===== src/rtl/ram_arbiter_pkg.sv =====
// ram_arbiter_pkg: arbiter state encodings, access size codes and bus widths
package ram_arbiter_pkg;
    localparam int ADDR_W = 64;
    localparam int DATA_W = 64;
    typedef enum logic [1:0] {IDLE = 2'b00, BUSY_IF = 2'b01, BUSY_LS = 2'b10} state_t;
    localparam logic [2:0] SIZE_B = 3'b000;
    localparam logic [2:0] SIZE_H = 3'b001;
    localparam logic [2:0] SIZE_W = 3'b010;
    localparam logic [2:0] SIZE_D = 3'b011;
endpackage


===== src/rtl/ram_arbiter_if.sv =====
// ram_arbiter_if: valid/ready memory request bus shared by fetch, load/store and memory sides
interface ram_arbiter_if;
    import ram_arbiter_pkg::*;
    logic              valid;
    logic [ADDR_W-1:0] addr;
    logic              wen;
    logic [DATA_W-1:0] wdata;
    logic [2:0]        size;
    logic              ready;
    logic [DATA_W-1:0] rdata;
    modport master (output valid, addr, wen, wdata, size, input ready, rdata);
    modport slave  (input valid, addr, wen, wdata, size, output ready, rdata);
    // instruction fetch is read-only, so it carries no write fields
    modport fetch  (input valid, addr, size, output ready, rdata);
endinterface


===== src/rtl/ram_arbiter.sv =====
// ram_arbiter: single-port RAM arbiter between fetch and load/store, LSU-first with fetch starvation guard
module ram_arbiter
    import ram_arbiter_pkg::*;
#(
    parameter int STARVE_LIMIT = 4
) (
    input logic           clk,
    input logic           rst,
    ram_arbiter_if.fetch  if_bus,
    ram_arbiter_if.slave  ls_bus,
    ram_arbiter_if.master mem_bus
);
    localparam logic [2:0] LIMIT = 3'(STARVE_LIMIT);
    state_t            state_q, state_d;
    logic [2:0]        streak_q;
    logic              busy, gnt_if, gnt_ls, done_if, done_ls;
    logic [ADDR_W-1:0] addr_q;
    logic [DATA_W-1:0] wdata_q;
    logic              wen_q;
    logic [2:0]        size_q;
    always_comb begin
        busy    = state_q == BUSY_IF || state_q == BUSY_LS;
        gnt_if  = state_q == IDLE && if_bus.valid && (!ls_bus.valid || streak_q == LIMIT);
        gnt_ls  = state_q == IDLE && ls_bus.valid && !gnt_if;
        done_if = state_q == BUSY_IF && mem_bus.ready;
        done_ls = state_q == BUSY_LS && mem_bus.ready;
        // the unused encoding falls through to IDLE since it is neither busy nor granting
        state_d = gnt_if ? BUSY_IF : gnt_ls ? BUSY_LS : busy && !mem_bus.ready ? state_q : IDLE;
    end
    always_ff @(posedge clk or posedge rst) begin
        if (rst) begin
            state_q  <= IDLE;
            streak_q <= '0;
        end else begin
            state_q  <= state_d;
            streak_q <= gnt_if ? 3'd0 : gnt_ls && if_bus.valid && streak_q < LIMIT ? streak_q + 3'd1 : streak_q;
        end
    end
    always_ff @(posedge clk or posedge rst) begin
        if (rst) begin
            addr_q  <= '0;
            wdata_q <= '0;
            wen_q   <= 1'b0;
            size_q  <= '0;
        end else if (gnt_if) begin
            addr_q  <= if_bus.addr;
            wdata_q <= '0;
            wen_q   <= 1'b0;
            size_q  <= if_bus.size;
        end else if (gnt_ls) begin
            addr_q  <= ls_bus.addr;
            wdata_q <= ls_bus.wdata;
            wen_q   <= ls_bus.wen;
            size_q  <= ls_bus.size;
        end
    end
    assign mem_bus.valid = busy;
    assign mem_bus.addr  = addr_q;
    assign mem_bus.wen   = wen_q;
    assign mem_bus.wdata = wdata_q;
    assign mem_bus.size  = size_q;
    assign if_bus.ready  = done_if;
    assign if_bus.rdata  = done_if ? mem_bus.rdata : '0;
    assign ls_bus.ready  = done_ls;
    assign ls_bus.rdata  = done_ls ? mem_bus.rdata : '0;
endmodule


===== src/flat_wrapper.sv =====
// flat-port wrapper written by rule: the top's interface ports become plain ports
module ram_arbiter_flat import ram_arbiter_pkg::*;
#(
    parameter int STARVE_LIMIT = 4
)
  (clk, rst, if_bus_valid, if_bus_addr, if_bus_size, if_bus_ready, if_bus_rdata, ls_bus_valid, ls_bus_addr, ls_bus_wen, ls_bus_wdata, ls_bus_size, ls_bus_ready, ls_bus_rdata, mem_bus_valid, mem_bus_addr, mem_bus_wen, mem_bus_wdata, mem_bus_size, mem_bus_ready, mem_bus_rdata);
  ram_arbiter_if if_bus_i ();
  ram_arbiter_if ls_bus_i ();
  ram_arbiter_if mem_bus_i ();
  input logic clk;
  input logic rst;
  input wire logic [$bits(if_bus_i.valid)-1:0] if_bus_valid;
  input wire logic [$bits(if_bus_i.addr)-1:0] if_bus_addr;
  input wire logic [$bits(if_bus_i.size)-1:0] if_bus_size;
  output wire logic [$bits(if_bus_i.ready)-1:0] if_bus_ready;
  output wire logic [$bits(if_bus_i.rdata)-1:0] if_bus_rdata;
  input wire logic [$bits(ls_bus_i.valid)-1:0] ls_bus_valid;
  input wire logic [$bits(ls_bus_i.addr)-1:0] ls_bus_addr;
  input wire logic [$bits(ls_bus_i.wen)-1:0] ls_bus_wen;
  input wire logic [$bits(ls_bus_i.wdata)-1:0] ls_bus_wdata;
  input wire logic [$bits(ls_bus_i.size)-1:0] ls_bus_size;
  output wire logic [$bits(ls_bus_i.ready)-1:0] ls_bus_ready;
  output wire logic [$bits(ls_bus_i.rdata)-1:0] ls_bus_rdata;
  output wire logic [$bits(mem_bus_i.valid)-1:0] mem_bus_valid;
  output wire logic [$bits(mem_bus_i.addr)-1:0] mem_bus_addr;
  output wire logic [$bits(mem_bus_i.wen)-1:0] mem_bus_wen;
  output wire logic [$bits(mem_bus_i.wdata)-1:0] mem_bus_wdata;
  output wire logic [$bits(mem_bus_i.size)-1:0] mem_bus_size;
  input wire logic [$bits(mem_bus_i.ready)-1:0] mem_bus_ready;
  input wire logic [$bits(mem_bus_i.rdata)-1:0] mem_bus_rdata;
  assign if_bus_i.valid = if_bus_valid;
  assign if_bus_i.addr = if_bus_addr;
  assign if_bus_i.size = if_bus_size;
  assign if_bus_ready = if_bus_i.ready;
  assign if_bus_rdata = if_bus_i.rdata;
  assign ls_bus_i.valid = ls_bus_valid;
  assign ls_bus_i.addr = ls_bus_addr;
  assign ls_bus_i.wen = ls_bus_wen;
  assign ls_bus_i.wdata = ls_bus_wdata;
  assign ls_bus_i.size = ls_bus_size;
  assign ls_bus_ready = ls_bus_i.ready;
  assign ls_bus_rdata = ls_bus_i.rdata;
  assign mem_bus_valid = mem_bus_i.valid;
  assign mem_bus_addr = mem_bus_i.addr;
  assign mem_bus_wen = mem_bus_i.wen;
  assign mem_bus_wdata = mem_bus_i.wdata;
  assign mem_bus_size = mem_bus_i.size;
  assign mem_bus_i.ready = mem_bus_ready;
  assign mem_bus_i.rdata = mem_bus_rdata;
  ram_arbiter #(.STARVE_LIMIT(STARVE_LIMIT)) u_core (.clk(clk), .rst(rst), .if_bus(if_bus_i), .ls_bus(ls_bus_i), .mem_bus(mem_bus_i));
endmodule

===== config.mk =====
export PLATFORM = ihp-sg13g2
export DESIGN_NAME = ram_arbiter_flat
export DESIGN_NICKNAME = d
export VERILOG_FILES = /design/src/rtl/ram_arbiter_pkg.sv /design/src/rtl/ram_arbiter_if.sv /design/src/rtl/ram_arbiter.sv /design/src/flat_wrapper.sv
export SDC_FILE = /design/constraint.sdc
export NUM_CORES = 1
export LEC_CHECK = 0
export ABC_AREA = 0
export BUFFER_PORTS_ARGS = -buffer_cell sg13g2_buf_4
export CORE_MARGIN = 24
export CORE_UTILIZATION = 45
export CTS_BUF_LIST = sg13g2_buf_8
export DETAILED_ROUTE_END_ITERATION = 16
export PLACE_DENSITY = 0.88
export SYNTH_ARGS = -nofsm -noshare
export SYNTH_HDL_FRONTEND = slang
export SYNTH_SLANG_ARGS = --single-unit

===== constraint.sdc =====
create_clock -name clk -period 7.4 [get_ports clk]
set_input_delay 1.11 -clock clk [delete_from_list [all_inputs] [get_ports clk]]
set_output_delay 1.11 -clock clk [all_outputs]
set_load 0.03 [all_outputs]

### Word level (Yosys, flattened, before mapping)

Index checks and enable logic that the tools add are counted.

| operators by class | value |
|---|---|
| mux-type cells | 15 |
| equal/unequal tests | 4 |
| add/sub/neg operators | 1 |
| order comparisons | 1 |
| reduce and logical (&&, ||, !) cells | 17 |

Operators with widths:

| cell | number |
|---|---|
| 64-bit 2-to-1 mux | 6 |
| 3-bit 2-to-1 mux | 4 |
| 1-bit logical AND | 9 |
| 2-bit 2-to-1 mux | 3 |
| 2-bit nonzero test | 2 |
| 3-bit by 1-bit adder with 3-bit output, second input constant | 1 |
| 3-bit equality test, second input constant | 1 |
| 1-bit logical NOT | 3 |
| 3-bit < comparator, second input constant | 1 |
| 3-bit by 1-bit inequality test with 1-bit output, second input constant | 1 |
| 2-bit by 1-bit equality test with 1-bit output, second input constant | 1 |
| 2-bit equality test, second input constant | 1 |
| 2-bit logical NOT | 1 |
| 1-bit logical OR | 2 |
| 1-bit 2-to-1 mux | 2 |

| word-level totals | value |
|---|---|
| word-level logic and storage cells | 44 |
| bits of input ports | 268 |
| flip-flop bits (word level) | 137 |
| output and inout bits | 263 |

### Longest topological paths before layout

Gate-level depths: netlist (run 1).

| logic depth | value |
|---|---|
| depth after elaboration | 9 |
| gate-level depth with buffers | 9 |
| depth with buffers taken out | 4 |

### Least setup slack after synthesis (run 1)

OpenSTA, ideal clock, no wires.

| timing path | value |
|---|---|
| path type | in2out |
| start point | input port mem_bus_ready |
| end point | output port if_bus_rdata[50] |
| stages on the path | 4 |
| data arrival time | 1663 ps |
| buffers on the path | 2 |
| setup slack | 4627 ps |
| required time | 6290 ps |
| cells stage by stage | and2_1 > buf_1 > buf_1 > and2_1 |

| on the way | value |
|---|---|
| cells in the longest elaborated chain, start to end | 2 |

Ends and longest elaborated chain:

| item | line | RTL |
|---|---|---|
| start: declaration | flat_wrapper.sv:29 | `input wire logic [$bits(mem_bus_i.ready)-1:0] mem_bus_ready;` |
| 1-bit logical AND | ram_arbiter.sv:25 | `done_if = state_q == BUSY_IF && mem_bus.ready;` |
| net if_bus_ready | flat_wrapper.sv:15 | `output wire logic [$bits(if_bus_i.ready)-1:0] if_bus_ready;` |
| 64-bit 2-to-1 mux | ram_arbiter.sv:63 | `assign if_bus.rdata = done_if ? mem_bus.rdata : '0;` |
| end: declaration | flat_wrapper.sv:16 | `output wire logic [$bits(if_bus_i.rdata)-1:0] if_bus_rdata;` |

The timed path passes the listed nets, and every way through them passes these cells.

### Worst setup path in the final report (run 1)

| timing path | value |
|---|---|
| start point | input port mem_bus_ready |
| end point | output port if_bus_rdata[46] |

| on the way | value |
|---|---|
| cells in the longest elaborated chain, start to end | 2 |

Ends and longest elaborated chain:

| item | line |
|---|---|
| 1-bit logical AND | ram_arbiter.sv:25 |
| 64-bit 2-to-1 mux | ram_arbiter.sv:63 |

Every way passes these cells.

==> metrics.yaml, run 1 <==
synth.distinct_cells: 22
min_period_ps: 3646
clk-insertion-delay-late_ps: 310
die-area_mm2: 0.04652
synthCells: 824
grt_pass1_vias: 8594
clockPowerShare: 0.193
critPathRequiredTime_ps: 6290
wl_metal4_mm: 3.234
routed_via_density: 5.854
grt_pass1_wl_mm: 76.54
slowest_stage: "buf_1"
cp_cell_sequence: "buf_4 -> and2_1 -> buf_1 -> buf_1 -> buf_1 -> buf_1 -> buf_1 -> and2_1 -> buf_4"
max_freq_mhz: 274.3
p_leak_uw: 0.5995
tns_ps: 0
fin_area_mm2: 0.02171
io_pins: 531
ys_warn_count: 1
die_height_um: 215.7
core_area_mm2: 0.02723
startpoint: "mem_bus_ready"
path_class: "in -> out"
cts_buffers: 49
top_layer: "Metal5"
intPower_uw: 2539
setup_viol: 0
synth_commonest_cells: "nor2_1, dfrbpq_1, and2_1"
crit_path_frequent_cell: "buf_1"
synthFlopType: "dfrbpq_1"
start_util: 0.4646
synth_top_cell_by_area: "dfrbpq_1"
worst_pin_slew_ps: 446.1
hold_path_class: "reg -> reg"
first_pass_iters: 5
num_rows: 43
path_max_fanout: 8
wl_per_cell_um: 38.23
setup_slack_ps: 3754
die_x_um: 215.7
period_share: 0.4927
cp-endpoint: "if_bus_rdata[46]"
grt.overflow.total: 0
multi_input_area_mm2: 0.004881
fillers: 987
clkSinkCount: 137
grt_max_degree: 17
synth_most_common_cell: "nor2_1"
drt_wl_total_mm: 55.82
avgSynthCellArea_um2: 15.35
yosysTopAreaCellShare: 0.5305
ctsResizeCount: 0
hold_viol_final: 0
ys_seq_elements: 137
max_slew_margin: 0.8221
dp_hpwl_mm: 45.92
placed_cell_area_mm2: 0.02051
gr-usage-all-layers: 0.1565
htreeDepth: 5
arrival_ps: 2540
drv_fanout: 1
synth_nets: 1092
p_per_area_mw_per_mm2: 177.0
end_kind: "primary output"
wl_metal2_mm: 26.78
final_antenna_net_count: 0
worstPathBufferInverterCount: 7
p_seq_frac: 0.410
holdBufCountCts: 0
ff2ff_path_depth: 9
tritoncts: "done"
post-route-util: 0.7974
swShare: 0.3393
antennaDiodeCount: 0
p_switching_uw: 1304
clockBufferDepth: 3
cts_root_buf: "buf_8"
r2r-start: "u_core.state_q[0]$_DFFE_PP0P_"
ff2ff_setup_slack_ps: 5560
slowest_delay_ps: 210
nWellTaps: 0
port_buffers: 530
syn-cell-area_mm2: 0.01265
power_frac_comb: 0.397
slew_viol_final: 0
antenna_found_initial: 0
path_depth: 9
area_growth_pct: 71.62
seq_area_frac_synth: 0.5305
violations: "max-fanout violations"
status: "complete, but fails checks"
start_kind: "input port"
maxCapViolations: 0
drc: 0
place_congestion: 0.7648
critPathTopFamily: "buffers and inverters"
irDropWorstVdd_mv: 3.212
cts.reportedPaths.clkPinSlew_ps: 20
seq_area_mm2: 0.006711
rsz0062_at_grt: "no"
r2r_end: "u_core.mem_bus.addr[2]$_DFFE_PP0P_"
vias: 8547
post-cts-setup-buffers: 0
synth_area_leaders: "dfrbpq_1, nor2_1, and2_1"
clock_skew_ps: 8.759
finalNetCount: 1721
drt_iter0_markers: 780
drive_above_1_share: 0.3986
wl_metal3_mm: 25.74
dp_slack_ps: 3821
-- routing by layer --
layer / vias to the layer above / global-route usage
Metal5: - / 0
Metal4: 8 / 0.01710
Metal3: 394 / 0.2485
Metal2: 4095 / 0.3761
Metal1: 4050 / -
-- cell usage in the layout (no fill, tap or decap), types with 3 or more instances in the layout --
cell type / synthesis / final
o21ai_1: 83 / 83
nor2_1: 175 / 175
and2_1: 131 / 131
nor2b_1: 3 / 3
buf_1: 29 / 116
a22oi_1: 10 / 10
buf_4: 5 / 530
nand2_1: 77 / 77
buf_8: 6 / 49
dfrbpq_1: 137 / 137
a221oi_1: 57 / 57
nand2b_1: 3 / 3
inv_1: 70 / 79
-- how the worst min path moves through the flow --
stage	endpoint	slack, ps	depth (start not counted)	start
2_1_floorplan	u_core.state_q[0]$_DFFE_PP0P_	260	1	u_core.state_q[1]$_DFFE_PP0P_
6_report	u_core.mem_bus.addr[7]$_DFFE_PP0P_	290	2	u_core.mem_bus.addr[7]$_DFFE_PP0P_
4_1_cts	u_core.mem_bus.addr[7]$_DFFE_PP0P_	290	2	u_core.mem_bus.addr[7]$_DFFE_PP0P_
3_5_place_dp	u_core.mem_bus.wdata[23]$_DFFE_PP0P_	280	2	u_core.mem_bus.wdata[23]$_DFFE_PP0P_
3_3_place_gp	u_core.mem_bus.wdata[5]$_DFFE_PP0P_	270	2	u_core.mem_bus.wdata[5]$_DFFE_PP0P_
5_1_grt	u_core.mem_bus.addr[0]$_DFFE_PP0P_	300	2	u_core.mem_bus.addr[0]$_DFFE_PP0P_
-- tightest hold or removal path: stages, from the launching register on --
cell and delay, ps:
dfrbpq_1 170, nand2_1 40, o21ai_1 40
-- sequential cells by signal, summed over array words and instances (netlist names) --
signal                flops
u_core.mem_bus.size       3
u_core.streak_q           3
u_core.state_q            2
u_core.mem_bus.wdata     64
u_core.mem_bus.wen        1
u_core.mem_bus.addr      64
-- area by class of cell --
cell class,count,area share
clock buffers,49,0.05323
repair buffers,646,0.3931
inverters,70,0.01755
clock inverters,9,0.002256
flip-flops and latches,137,0.3091
multi-input cells,549,0.2248
-- kinds of logic after synthesis --
| group | after synthesis | synth area share |
|---|---|---|
| buffers and inverters | 138 | 0.08375 |
| and+or+nand+nor | 393 | 0.2461 |
| DFF | 137 | 0.5305 |
| muxes | 1 | 0.001434 |
| AOI/OAI and AO/OA | 155 | 0.1382 |
-- stage by stage --
stage,hold WS [ps],power [uW],cells
floorplan,261.8,2312,824
global placement,273.5,3027,1402
detailed placement,278.2,3068,1402
CTS,287.5,3832,1460
global route,304.8,3984,1460
finish,286.0,3843,1460
-- power by group through the flow --
stage	Combinational (uW)	Clock [uW]	Sequential, uW
2_1_floorplan	472	0	1840
3_3_place_gp	1470	0	1560
3_5_place_dp	1500	0	1570
4_1_cts	1520	736	1570
5_1_grt	1620	771	1600
6_report	1530	741	1580
No activity file was read; power rests on OpenSTA's default activity.
==> run 2, diff against run 1 <==
--- a/config.mk
+++ b/config.mk
@@ -5,13 +5,13 @@
 export SDC_FILE = /design/constraint.sdc
 export NUM_CORES = 1
 export LEC_CHECK = 0
-export ABC_AREA = 0
+export ABC_AREA = 1
 export BUFFER_PORTS_ARGS = -buffer_cell sg13g2_buf_4
 export CORE_MARGIN = 24
-export CORE_UTILIZATION = 45
+export CORE_UTILIZATION = 41
 export CTS_BUF_LIST = sg13g2_buf_8
 export DETAILED_ROUTE_END_ITERATION = 16
-export PLACE_DENSITY = 0.88
+export PLACE_DENSITY = 0.84
 export SYNTH_ARGS = -nofsm -noshare
 export SYNTH_HDL_FRONTEND = slang
 export SYNTH_SLANG_ARGS = --single-unit
==> constraint.sdc (replaced) <==
create_clock -name clk -period 3.1 [get_ports clk]
set_input_delay 0.465 -clock clk [delete_from_list [all_inputs] [get_ports clk]]
set_output_delay 0.465 -clock clk [all_outputs]
set_load 0.03 [all_outputs]
==> metrics.yaml, run 2 <==
wl_metal2_mm: 26.91  # +0.48%
slew_viol_final: 0  # unchanged
drc: 0  # unchanged
wl_per_cell_um: 33.86  # -11%
synth_commonest_cells: "nand2_1, dfrbpq_1, nor2_1"
die_height_um: 227.4  # +5.4%
max_freq_mhz: 493.3
syn-cell-area_mm2: 0.01320  # +4.3%
avgSynthCellArea_um2: 13.78  # -10%
ys_seq_elements: 137  # unchanged
violations: "max-fanout violations"
holdBufCountCts: 0  # unchanged
synth_comb_area_leader: "simple AND/OR/NAND/NOR gates"
gr-usage-all-layers: 0.1370  # -0.01950
p_switching_uw: 2884  # +120%
seq_area_frac_synth: 0.5085  # -0.02197
cts_root_buf: "buf_8"
fillers: 1421  # +44%
grt_pass1_vias: 9125  # +6.2%
swShare: 0.3252  # -0.01411
clockBufferDepth: 3  # unchanged
p_leak_uw: 0.7748  # +29%
critPathTopFamily: "buffers and inverters"
maxCapViolations: 0  # unchanged
hold_depth: 2  # unchanged
synth_nets: 1226  # +12%
dp_hpwl_mm: 47.08  # +2.5%
worstPathBufferInverterCount: 5  # -2
synthFlopType: "dfrbpq_1"
post-cts-setup-buffers: 0  # unchanged
path_class: "reg -> out"
crit_path_frequent_cell: "buf_1"
hold_start: "u_core.mem_bus.wdata[50]$_DFFE_PP0P_"
setup_viol: 0  # unchanged
arrival_ps: 1560  # -980 ps
r2r_end: "u_core.mem_bus.addr[37]$_DFFE_PP0P_"
rsz0062_at_grt: "no"
critPathRequiredTime_ps: 2630  # -3660 ps
ff2ff_path_depth: 9  # unchanged
io_pins: 531  # unchanged
synth_xor_area_frac: 0.001100  # +0.001100
die-area_mm2: 0.05172  # +11%
start_kind: "register"
first_pass_iters: 4  # -1
irDropWorstVdd_mv: 10.32  # +220%
synth_compound_area_frac: 0.04812  # -0.09011
wl_metal4_mm: 2.234  # -31%
synth.distinct_cells: 17  # -23%
clockPowerShare: 0.197  # +0.004
end_kind: "primary output"
drt_iter0_markers: 606  # -22%
period_share: 0.6539
drt_wl_total_mm: 54.25  # -2.8%
status: "complete, but fails checks"
routed_via_density: 5.498  # -6.1%
most-common-layout-cells: "buf_4, nand2_1, dfrbpq_1, nor2_1, buf_1"
place_congestion: 0.7357  # -3.8%
path_max_fanout: 8  # unchanged
port_buffers: 530  # unchanged
start_util: 0.4239  # -0.04071
clkSinkCount: 137  # unchanged
grt_max_degree: 17  # unchanged
ys_warn_count: 1  # unchanged
grt_pass1_wl_mm: 76.12  # -0.55%
synth_simple_gate_area_frac: 0.3436  # +0.09745
synthMuxAreaShare: 0  # -0.001434
p_per_area_mw_per_mm2: 396.0  # +120%
cts_buffers: 49  # unchanged
clk-insertion-delay-late_ps: 300  # about the same
hold_viol_final: 0  # unchanged
vias: 8807  # +3.0%
grt.overflow.total: 0  # unchanged
synth_top_cell_by_area: "dfrbpq_1"
hold_path_class: "reg -> reg"
finalNetCount: 1863  # +8.3%
drive_above_1_share: 0.3639  # -0.03471
die_x_um: 227.4  # +5.4%
slowest_delay_ps: 190  # -20 ps
tritoncts: "done"
wl_metal3_mm: 25.06  # -2.7%
htreeDepth: 5  # unchanged
slowest_stage: "dfrbpq_1"
ff2ff_setup_slack_ps: 1320  # -4240 ps
intPower_uw: 5985  # +140%
final_antenna_net_count: 0  # unchanged
core_area_mm2: 0.03113  # +14%
yosysTopAreaCellShare: 0.5085  # -0.02197
num_rows: 46  # +7.0%
antenna_found_initial: 0  # unchanged
synth_most_common_cell: "nand2_1"
max_slew_margin: 0.7928  # -0.02929
area_growth_pct: 69.73
worst_pin_slew_ps: 519.5  # +73.43 ps
p_seq_frac: 0.419  # +0.009
cp_cell_sequence: "nand2b_1 -> nor2_1 -> inv_1 -> buf_1 -> buf_1 -> buf_1 -> nor2_1 -> buf_4"
whs_ps: 291.2  # +5.156 ps
power_frac_comb: 0.384  # -0.013
drv_fanout: 1  # unchanged
synthCells: 958  # +16%
clock_skew_ps: 7.185  # -1.573 ps
min_period_ps: 2027
synth_area_leaders: "dfrbpq_1, nand2_1, nor2_1"
ctsResizeCount: 0  # unchanged
antennaDiodeCount: 0  # unchanged
hold_end: "u_core.mem_bus.wdata[50]$_DFFE_PP0P_"
final_common_cell: "buf_4"
nWellTaps: 0  # unchanged
r2r-start: "u_core.state_q[0]$_DFFE_PP0P_"
tns_ps: 0  # unchanged
cts.reportedPaths.clkPinSlew_ps: 30  # about the same
## run 2: worst reg2reg max path, stage by stage, from the launching register on
cell	delay, ps
dfrbpq_1	190
nor2_1	160
buf_1	220
buf_1	200
nand3_1	150
buf_1	190
buf_1	190
buf_1	170
nand2_1	70
nand3_1	100
## run 2: cells by family (layout without fill, tap and decap cells)
group,Yosys count,in the layout
xor gates and xnor gates,1,1
AOI/OAI and AO/OA,70,70
and+or+nand+nor,555,555
buffers and inverters,195,839
DFF,137,137
## run 2: worst max-delay path by stage
stage	start	end	slack (ps)	cells after the start
2_1_floorplan	rst	u_core.mem_bus.addr[0]$_DFFE_PP0P_	90	1
4_1_cts	u_core.state_q[0]$_DFFE_PP0P_	ls_bus_rdata[56]	1090	8
6_report	u_core.state_q[0]$_DFFE_PP0P_	ls_bus_rdata[50]	1070	8
5_1_grt	u_core.state_q[0]$_DFFE_PP0P_	ls_bus_rdata[47]	940	8
3_5_place_dp	mem_bus_ready	ls_bus_rdata[56]	1140	9
3_3_place_gp	mem_bus_ready	ls_bus_rdata[44]	1190	9
## run 2: cell type report
| cell class | instances | area [um2] | share of cell area |
|---|---|---|---|
| inverters | 121 | 664.1 | 0.02965 |
| repair buffers | 660 | 8637 | 0.3855 |
| flip-flops and latches | 137 | 6711 | 0.2996 |
| clock inverters | 9 | 48.99 | 0.002187 |
| clock buffers | 49 | 1156 | 0.05160 |
| multi-input cells | 626 | 5184 | 0.2314 |
## run 2: power by group through the flow
stage / logic (uW) / registers [uW] / clock network, uW
after global routing: 3630 / 3760 / 1840
after global placement: 3340 / 3700 / 0
after detailed placement: 3390 / 3720 / 0
final: 3410 / 3710 / 1750
after floorplan: 1020 / 4350 / 0
after CTS: 3420 / 3710 / 1760
## run 2: per-stage QoR
step	cells	instance area (um2)	setup slack, ps	total power [uW]	util
after detailed placement	1544	21200	1142	7116	0.6808
after floorplan	958	13200	87.96	5367	-
after global placement	1544	21200	1194	7043	0.6808
after CTS	1602	22400	1087	8895	0.7195
final	1602	22400	1073	8870	0.7195
after global routing	1602	22400	940.9	9238	0.7195
## run 2: routing by layer
| metal | GRT usage | part of all wire |
|---|---|---|
| Metal2 | 0.3293 | 0.50 |
| Metal3 | 0.2219 | 0.46 |
| Metal4 | 0.009005 | 0.041 |
| Metal5 | 0 | 0.00088 |
==> run 3, diff against run 2 <==
--- a/config.mk
+++ b/config.mk
@@ -8,10 +8,10 @@
 export ABC_AREA = 1
 export BUFFER_PORTS_ARGS = -buffer_cell sg13g2_buf_4
 export CORE_MARGIN = 24
-export CORE_UTILIZATION = 41
+export CORE_UTILIZATION = 45
 export CTS_BUF_LIST = sg13g2_buf_8
 export DETAILED_ROUTE_END_ITERATION = 16
-export PLACE_DENSITY = 0.84
+export PLACE_DENSITY = 0.87
 export SYNTH_ARGS = -nofsm -noshare
 export SYNTH_HDL_FRONTEND = slang
 export SYNTH_SLANG_ARGS = --single-unit
==> constraint.sdc (replaced) <==
create_clock -name clk -period 2 [get_ports clk]
set_input_delay 0.3 -clock clk [delete_from_list [all_inputs] [get_ports clk]]
set_output_delay 0.3 -clock clk [all_outputs]
set_load 0.03 [all_outputs]
==> metrics.yaml, run 3 (synthesis gave the netlist of run 2 again) <==
setup_slack_ps: 239.0  # -834.0 ps
grt_pass1_vias: 9043  # -0.90%
path_class: "reg -> out"
routed_via_density: 5.567  # +1.3%
io_pins: 531  # unchanged
tns_ps: 0  # unchanged
cts.reportedPaths.clkPinSlew_ps: 20  # about the same
clockBufferDepth: 3  # unchanged
r2r_end: "u_core.mem_bus.wdata[20]$_DFFE_PP0P_"
hold_path_class: "in -> reg"
place_inst: 1545  # +0.065%
start_util: 0.4644  # +0.04043
ff2ff_path_depth: 7  # -2
p_switching_uw: 4479  # +55%
cp-endpoint: "if_bus_rdata[39]"
start_kind: "register"
status: "complete, but fails checks"
nWellTaps: 0  # unchanged
maxCapViolations: 0  # unchanged
max_freq_mhz: 567.9
port_buffers: 530  # unchanged
ctsResizeCount: 0  # unchanged
fillers: 1137  # -20%
core_area_mm2: 0.02842  # -8.7%
antennaDiodeCount: 0  # unchanged
p_per_area_mw_per_mm2: 613.5  # +55%
worst_pin_slew_ps: 344.3  # -175.2 ps
htreeDepth: 5  # unchanged
num_rows: 44  # -4.3%
drt_wl_total_mm: 54.27  # about the same
fin_area_mm2: 0.02243  # +0.15%
drive_above_1_share: 0.3687  # +0.004764
first_pass_iters: 5  # +1
r2r-start: "u_core.state_q[0]$_DFFE_PP0P_"
placed_cell_area_mm2: 0.02123  # +0.15%
power_frac_comb: 0.384  # about the same
grt_pass1_wl_mm: 75.80  # -0.42%
grt.overflow.total: 0  # unchanged
multi_input_area_mm2: 0.005184  # unchanged
most-common-layout-cells: "buf_4, nand2_1, dfrbpq_1, nor2_1, inv_1"
area_growth_pct: 69.97
max_slew_margin: 0.8627  # +0.06989
p_leak_uw: 0.6195  # -20%
violations: "max-fanout violations"
clkSinkCount: 137  # unchanged
grt_max_degree: 17  # unchanged
setup_viol: 0  # unchanged
clk-insertion-delay-late_ps: 300  # about the same
min_period_ps: 1761
period_share: 0.8805
drv_fanout: 1  # unchanged
end_kind: "primary output"
final_common_cell: "buf_4"
slew_viol_final: 0  # unchanged
swShare: 0.3255  # about the same
post-cts-setup-buffers: 0  # unchanged
arrival_ps: 1460  # -100 ps
hold_viol_final: 0  # unchanged
clock_skew_ps: 8.395  # +1.210 ps
finalNetCount: 1864  # +0.054%
dp_hpwl_mm: 46.71  # -0.80%
die-area_mm2: 0.04807  # -7.0%
die_height_um: 219.3  # -3.6%
drc: 0  # unchanged
clockPowerShare: 0.197  # about the same
drt_iter0_markers: 598  # -1.3%
startpoint: "u_core.state_q[1]$_DFFE_PP0P_"
wl_per_cell_um: 33.86  # about the same
dp_slack_ps: 422.6  # -719.8 ps
final_antenna_net_count: 0  # unchanged
cts_buffers: 49  # unchanged
gr-usage-all-layers: 0.1467  # +0.009684
vias: 8924  # +1.3%
intPower_uw: 9284  # +55%
hold_start: "mem_bus_ready"
path_max_fanout: 8  # unchanged
rsz0062_at_grt: "no"
place_congestion: 0.7887  # +7.2%
ff2ff_setup_slack_ps: 400  # -920 ps
cts_root_buf: "buf_8"
finalNonFillerCells: 1603  # +0.062%
irDropWorstVdd_mv: 10.11  # -2.0%
critPathRequiredTime_ps: 1700  # -930 ps
tritoncts: "done"
antenna_found_initial: 0  # unchanged
seq_area_mm2: 0.006711  # unchanged
p_seq_frac: 0.419  # about the same
holdBufCountCts: 0  # unchanged
die_x_um: 219.3  # -3.6%
-- run 3: critical path, cell delays in order, from the launching register on --
cell and delay [ps]:
dfrbpq_1 180, nand2b_1 130, nor2_1 110, inv_1 130, buf_1 170, buf_1 180, nor2_1 120, buf_4 150
-- run 3: through the flow --
step	utilization	hold WS [ps]	power, uW
after floorplan	-	286.3	8299
after global placement	0.7469	280.9	10910
after detailed placement	0.7469	285.3	11030
after CTS	0.7893	150.0	13780
after global routing	0.7893	137.4	14320
final	0.7893	163.9	13760
-- run 3: worst min path at each step --
stage | endpoint | slack (ps) | depth (start not counted)
2_1_floorplan | u_core.streak_q[2]$_DFFE_PP0P_ | 290 | 2
3_3_place_gp | u_core.mem_bus.wdata[44]$_DFFE_PP0P_ | 280 | 2
3_5_place_dp | u_core.mem_bus.wdata[51]$_DFFE_PP0P_ | 290 | 2
4_1_cts | u_core.mem_bus.wdata[44]$_DFFE_PP0P_ | 150 | 3
5_1_grt | u_core.mem_bus.wdata[28]$_DFFE_PP0P_ | 140 | 3
6_report | u_core.state_q[0]$_DFFE_PP0P_ | 160 | 2
-- run 3: final cells by class --
| class | instances | area share |
|---|---|---|
| multi-input combinational | 626 | 0.2311 |
| inverter | 121 | 0.02968 |
| timing repair buffer | 661 | 0.3864 |
| sequential | 137 | 0.2992 |
| clock buffer | 49 | 0.05152 |
| clock inverter | 9 | 0.002184 |
-- run 3: power by group through the flow --
stage / registers (uW) / logic [uW] / clock network, uW
6_report: 5770 / 5280 / 2720
5_1_grt: 5840 / 5620 / 2860
3_5_place_dp: 5780 / 5250 / 0
2_1_floorplan: 6720 / 1580 / 0
4_1_cts: 5760 / 5300 / 2720
3_3_place_gp: 5750 / 5170 / 0
-- run 3: routing by layer --
metal | track usage | vias to the layer above | routed length, um
Metal1 | - | 4428 | -
Metal2 | 0.3586 | 4202 | 26990
Metal3 | 0.2329 | 294 | 24750
Metal4 | 0.009700 | 0 | 2530
Metal5 | 0 | - | 0
